===== src/rtl/inst_fetch_buffer.sv =====
// Dual-issue instruction queue between fetch and the decoder bank.
// Holds {pc, inst} pairs in program order. Takes up to two entries per cycle
// from fetch, shows the two oldest to decode, and retires 0, 1 or 2 per cycle.
// Flush empties the queue on a redirect. Occupancy comes from the count
// register, not from the pointer difference.
module inst_fetch_buffer #(
    parameter int unsigned DEPTH = 8,
    parameter int unsigned PTR_W = 3
) (
    input  logic             clk,
    input  logic             rst,
    input  logic             flush,
    input  logic [1:0]       in_valid,
    input  logic [31:0]      in_pc0,
    input  logic [31:0]      in_inst0,
    input  logic [31:0]      in_pc1,
    input  logic [31:0]      in_inst1,
    output logic             in_ready,
    output logic [1:0]       out_valid,
    output logic [31:0]      out_pc0,
    output logic [31:0]      out_inst0,
    output logic [31:0]      out_pc1,
    output logic [31:0]      out_inst1,
    input  logic [1:0]       dec_accept,
    output logic [PTR_W:0]   count
);

    localparam int unsigned CNT_W = PTR_W + 1;

    // Ready needs room for two entries. The limit is DEPTH-2 so that the
    // comparison never goes negative.
    localparam logic [CNT_W-1:0] READY_MAX = CNT_W'(DEPTH - 2);

    // Storage and pointers
    logic [31:0]      pc_q   [DEPTH];
    logic [31:0]      pc_d   [DEPTH];
    logic [31:0]      inst_q [DEPTH];
    logic [31:0]      inst_d [DEPTH];
    logic [PTR_W-1:0] head_q, head_d;
    logic [PTR_W-1:0] tail_q, tail_d;
    logic [CNT_W-1:0] count_q, count_d;

    // Per-cycle control
    logic [1:0]       enq_n;
    logic [1:0]       deq_n;
    logic [1:0]       deq_mask;
    logic             wr0_en;
    logic             wr1_en;
    logic [PTR_W-1:0] wr0_idx;
    logic [PTR_W-1:0] wr1_idx;
    logic [PTR_W-1:0] head1_idx;

    // Status outputs come only from registered count, so dec_accept has no
    // combinational path to in_ready.
    always_comb begin
        in_ready     = (count_q <= READY_MAX);
        out_valid[0] = (count_q != '0);
        out_valid[1] = (count_q >= CNT_W'(2));
        count        = count_q;
    end

    // Head and head+1 are read straight from storage; there is no input bypass.
    always_comb begin
        head1_idx = head_q + PTR_W'(1);
        out_pc0   = pc_q[head_q];
        out_inst0 = inst_q[head_q];
        out_pc1   = pc_q[head1_idx];
        out_inst1 = inst_q[head1_idx];
    end

    // Enqueue: drop the request when not ready, and fetch retries.
    always_comb begin
        wr0_en  = 1'b0;
        wr1_en  = 1'b0;
        enq_n   = 2'd0;
        wr0_idx = tail_q;
        wr1_idx = tail_q + PTR_W'(1);
        if (in_ready && !flush) begin
            wr0_en = in_valid[0];
            wr1_en = in_valid[1];
        end
        if (in_ready) begin
            enq_n = 2'(in_valid[0]) + 2'(in_valid[1]);
        end
    end

    // Dequeue: an accept on a slot that is not valid is ignored.
    always_comb begin
        deq_mask = dec_accept & out_valid;
        deq_n    = 2'(deq_mask[0]) + 2'(deq_mask[1]);
    end

    // Pointer and occupancy next state. Flush wins over enqueue and dequeue.
    always_comb begin
        head_d  = head_q + PTR_W'(deq_n);
        tail_d  = tail_q + PTR_W'(enq_n);
        count_d = count_q + CNT_W'(enq_n) - CNT_W'(deq_n);
        if (flush) begin
            head_d  = '0;
            tail_d  = '0;
            count_d = '0;
        end
    end

    // Storage next state: slot0 lands at tail, slot1 at tail+1.
    always_comb begin
        for (int unsigned i = 0; i < DEPTH; i++) begin
            pc_d[i]   = pc_q[i];
            inst_d[i] = inst_q[i];
            if (wr0_en && (wr0_idx == PTR_W'(i))) begin
                pc_d[i]   = in_pc0;
                inst_d[i] = in_inst0;
            end
            if (wr1_en && (wr1_idx == PTR_W'(i))) begin
                pc_d[i]   = in_pc1;
                inst_d[i] = in_inst1;
            end
        end
    end

    // Control state registers; reset also covers a flush in the same cycle.
    always_ff @(posedge clk or posedge rst) begin
        if (rst) begin
            head_q  <= '0;
            tail_q  <= '0;
            count_q <= '0;
        end else begin
            head_q  <= head_d;
            tail_q  <= tail_d;
            count_q <= count_d;
        end
    end

    // Entry storage; cleared on reset so empty outputs read as zero.
    always_ff @(posedge clk or posedge rst) begin
        if (rst) begin
            for (int unsigned i = 0; i < DEPTH; i++) begin
                pc_q[i]   <= '0;
                inst_q[i] <= '0;
            end
        end else begin
            for (int unsigned i = 0; i < DEPTH; i++) begin
                pc_q[i]   <= pc_d[i];
                inst_q[i] <= inst_d[i];
            end
        end
    end

endmodule


===== config.mk =====
export PLATFORM = asap7
export DESIGN_NAME = inst_fetch_buffer
export DESIGN_NICKNAME = d
export VERILOG_FILES = /design/src/rtl/inst_fetch_buffer.sv
export SDC_FILE = /design/constraint.sdc
export NUM_CORES = 2
export LEC_CHECK = 0
export BUFFER_PORTS_ARGS = -buffer_cell BUFx2_ASAP7_75t_R
export CAP_MARGIN = 0
export CORE_ASPECT_RATIO = 1.1
export CORE_MARGIN = 3
export CORE_UTILIZATION = 65
export CORNER = TC
export DETAILED_ROUTE_END_ITERATION = 6
export PLACE_DENSITY = 0.86
export SLEW_MARGIN = 40
export SYNTH_ARGS = -nofsm -noshare
export SYNTH_HDL_FRONTEND = slang
export SYNTH_SLANG_ARGS = --single-unit

===== constraint.sdc =====
# times in ps, capacitances in fF
create_clock -name clk -period 3320 [get_ports clk]
set_clock_uncertainty 20 [all_clocks]
set_input_delay 498 -clock clk [delete_from_list [all_inputs] [get_ports clk]]
set_output_delay 498 -clock clk [all_outputs]
set_load 2 [all_outputs]

==> key figures <==
STA
  • RSZ-0062 raised after global routing: no
  • Final worst path period need: 1187 ps
  • Hold slack: 35.6 ps
  • Endpoints failing setup: 0
  • Slew @ Worst Pin: 316 ps
  • Final Max Tran Viols: 0
  • Final hold violation count: 0
  • Fin crit share: 0.357
  • Relative slew slack: 0.0122
  • FMAX: 843 MHz
  • Setup tns final: 0 ps

Synth
  • Post-synthesis register bit count: 522
  • Synth top cells by count: NAND2x1, DFFASRHQNx1, OA211x2
  • Warnings from Yosys: 1
  • Yosys top cell by area: DFFASRHQNx1
  • Yosys cell types: 37
  • Cell count after synthesis: 4125
  • Top cells by area, synth: DFFASRHQNx1, NAND2x1, OA211x2
  • Post-Syn Area: 545 um^2
  • Most frequent cell after synthesis: NAND2x1
  • Yosys top cell area share: 0.363
  • Fraction of registers with async set/reset: 1.00
  • Post-synthesis sequential area ratio: 0.363
  • Avg Cell Area, Syn: 0.132 um^2
  • Dominant synthesized flop cell: DFFASRHQNx1

Drt
  • Wire length on M3: 7500 um
  • Routed len/inst: 3.15 um
  • M4 Wirelength: 3120 um
  • Pre-antenna DRT Iters: 5
  • Max Used Layer: M6
  • Vias per inst: 9.03
  • Vias: 44300
  • Antenna Nets Post-Route: 0
  • Routed M2 length: 4140 um
  • Drc violations: 0
  • 1st-iter DRT viols: 1332
  • Routed WL: 15500 um

Worst setup path
  • Startpoint types: flop
  • CP Launch Point: head_q[1]$_DFF_PP0_
  • CP arrival: 669 ps
  • Req. time, crit path: 2802 ps
  • Crit path kind: flop to primary output
  • Worst flop-to-flop path startpoint: count[2]$_DFF_PP0_
  • Critical Path End Type: primary output
  • Crit path max fanout: 55

Clocking
  • Root Buffer: BUFx8
  • Later-pin clock latency in the skew report: 105 ps
  • Cts hold-fix bufs: 0
  • Inserted Clock Buffers: 29
  • # H-tree levels: 1
  • CTS Sinks: 522
  • Post-CTS setup buffer count: 0
  • Cts repair resizes: 0
  • Clock slew at reported path FFs: 20 ps
  • Maximum buffer depth of the clock tree: 3
  • TritonCTS clock tree: built

Floorplanning
  • Die W: 33.6 um
  • Die Area: 0.00122 mm^2
  • Die height: 36.4 um
  • Cell row count: 111
  • CORE AREA: 827 um^2
  • Initial core utilization: 0.660
  • Top Ports: 270

Global route
  • GRT Total Usage: 0.145
  • Number of global-route vias before repair: 38300
  • First-pass GRT wire length: 22500 um
  • Global route total overflow: 0
  • Largest net degree at the start of global routing: 194

Power and ir drop
  • Gate power share: 0.553
  • Pwr Total: 0.00116 W
  • Pwr/cell area: 1930 mW/mm^2
  • Net Sw Frac: 0.401
  • Int Power: 0.000692 W
  • Pleak: 488 nW
  • P_sw: 0.000464 W
  • Max VDD drop: 0.000732 V
  • Reg power frac: 0.329
  • Clock Power Share: 0.118

Flow run
  • Max-cap violations: 0

Hold path
  • HP Class: flop to flop
  • Hold path startpoint: inst_q[79]$_DFFE_PP0P_

Final layout
  • # diodes: 0
  • Nets: 4747
  • Area delta synth->final: 9.69%
  • Share of layout cells above drive strength 1: 0.298

Status
  • Outcome: completed

Placed design
  • Placer Congestion: 0.582
  • IO buf count: 269
  • HPWL Detailed: 9410 um
stage by stage:
step | util | setup slack (ps) | instances | area, um^2
floorplan | - | 1343 | 4646 | 568
global placement | 0.680 | 2202 | 4776 | 562
detailed placement | 0.690 | 2274 | 4807 | 571
CTS | 0.704 | 2158 | 4859 | 582
global route | 0.723 | 2123 | 4907 | 598
finish | 0.723 | 2133 | 4907 | 598
final cells by class:
type                            count  area, um^2
Tie cell                          522        22.8
Clock buffer                       40        10.5
Timing Repair Buffer              402        50.0
Multi-Input combinational cell   2842         295
Clock inverter                     12       0.977
Tap cell                          278        8.11
Fill cell                        4111         229
Sequential cell                   522         198
Inverter                          289        12.9
state kept, by name (all words and copies together), names as in the netlist:
name and cells:
pc_q 256, head_q 3, inst_q 256, tail_q 3
count 4
cell usage in the layout (no fill, tap or decap), types with 43 or more instances in the layout:
cell type    instances
INVx1              283
AOI21x1            333
BUFx2              272
AND3x1             137
OA211x2            433
TIEHIx1            522
OR3x1              107
AOI22x1            177
OA21x2             301
NAND2x1            660
DFFASRHQNx1        522
BUFx16f             59
AO21x1             374
NOR2x1              43
AND2x2              89
power groups by stage:
stage | combinational, W | sequential, W | clock (W)
global placement | 0.000599 | 0.000382 | 0
global route | 0.000666 | 0.000384 | 0.000140
detailed placement | 0.000613 | 0.000384 | 0
floorplan | 0.000508 | 0.000378 | 0
CTS | 0.000615 | 0.000379 | 0.000135
finish | 0.000640 | 0.000380 | 0.000137
critical path: stages, from the launching register on:
cell	delay [ps]
DFFASRHQNx1	128
INVx5	66
BUFx3	91
BUFx3	90
NAND2x1	20
OA211x2	43
OA21x2	25
AO21x1	23
BUFx2	23
final timing paths:
path | to | slack (ps) | depth (start not counted)
worst max-delay path | out_pc0[23] | 2133 | 8
worst min-delay path | inst_q[79]$_DFFE_PP0P_ | 36 | 1
worst max register to register | pc_q[218]$_DFFE_PP0P_ | 2743 | 11
worst min register to register | inst_q[79]$_DFFE_PP0P_ | 36 | 1
max in group asynchronous | head_q[2]$_DFF_PP0_ | 2567 | 7
min in group asynchronous | inst_q[44]$_DFFE_PP0P_ | 381 | 2
cells by family after synthesis:
logic type,share of synthesized area
DFF,0.363
and+or+nand+nor,0.177
buffers and inverters,0.0962
AOI/OAI and AO/OA,0.360
other,0.0000802
xor gates and xnor gates,0.00206
adders and majority gates,0.00198
routing by layer:
metal,track usage,up-vias
M6,0.000201,0
M5,0.0370,14
M1,-,14900
M3,0.296,5139
M4,0.0532,503
M2,0.320,23800
M7,0,-
(Power assumes the default switching activity.)
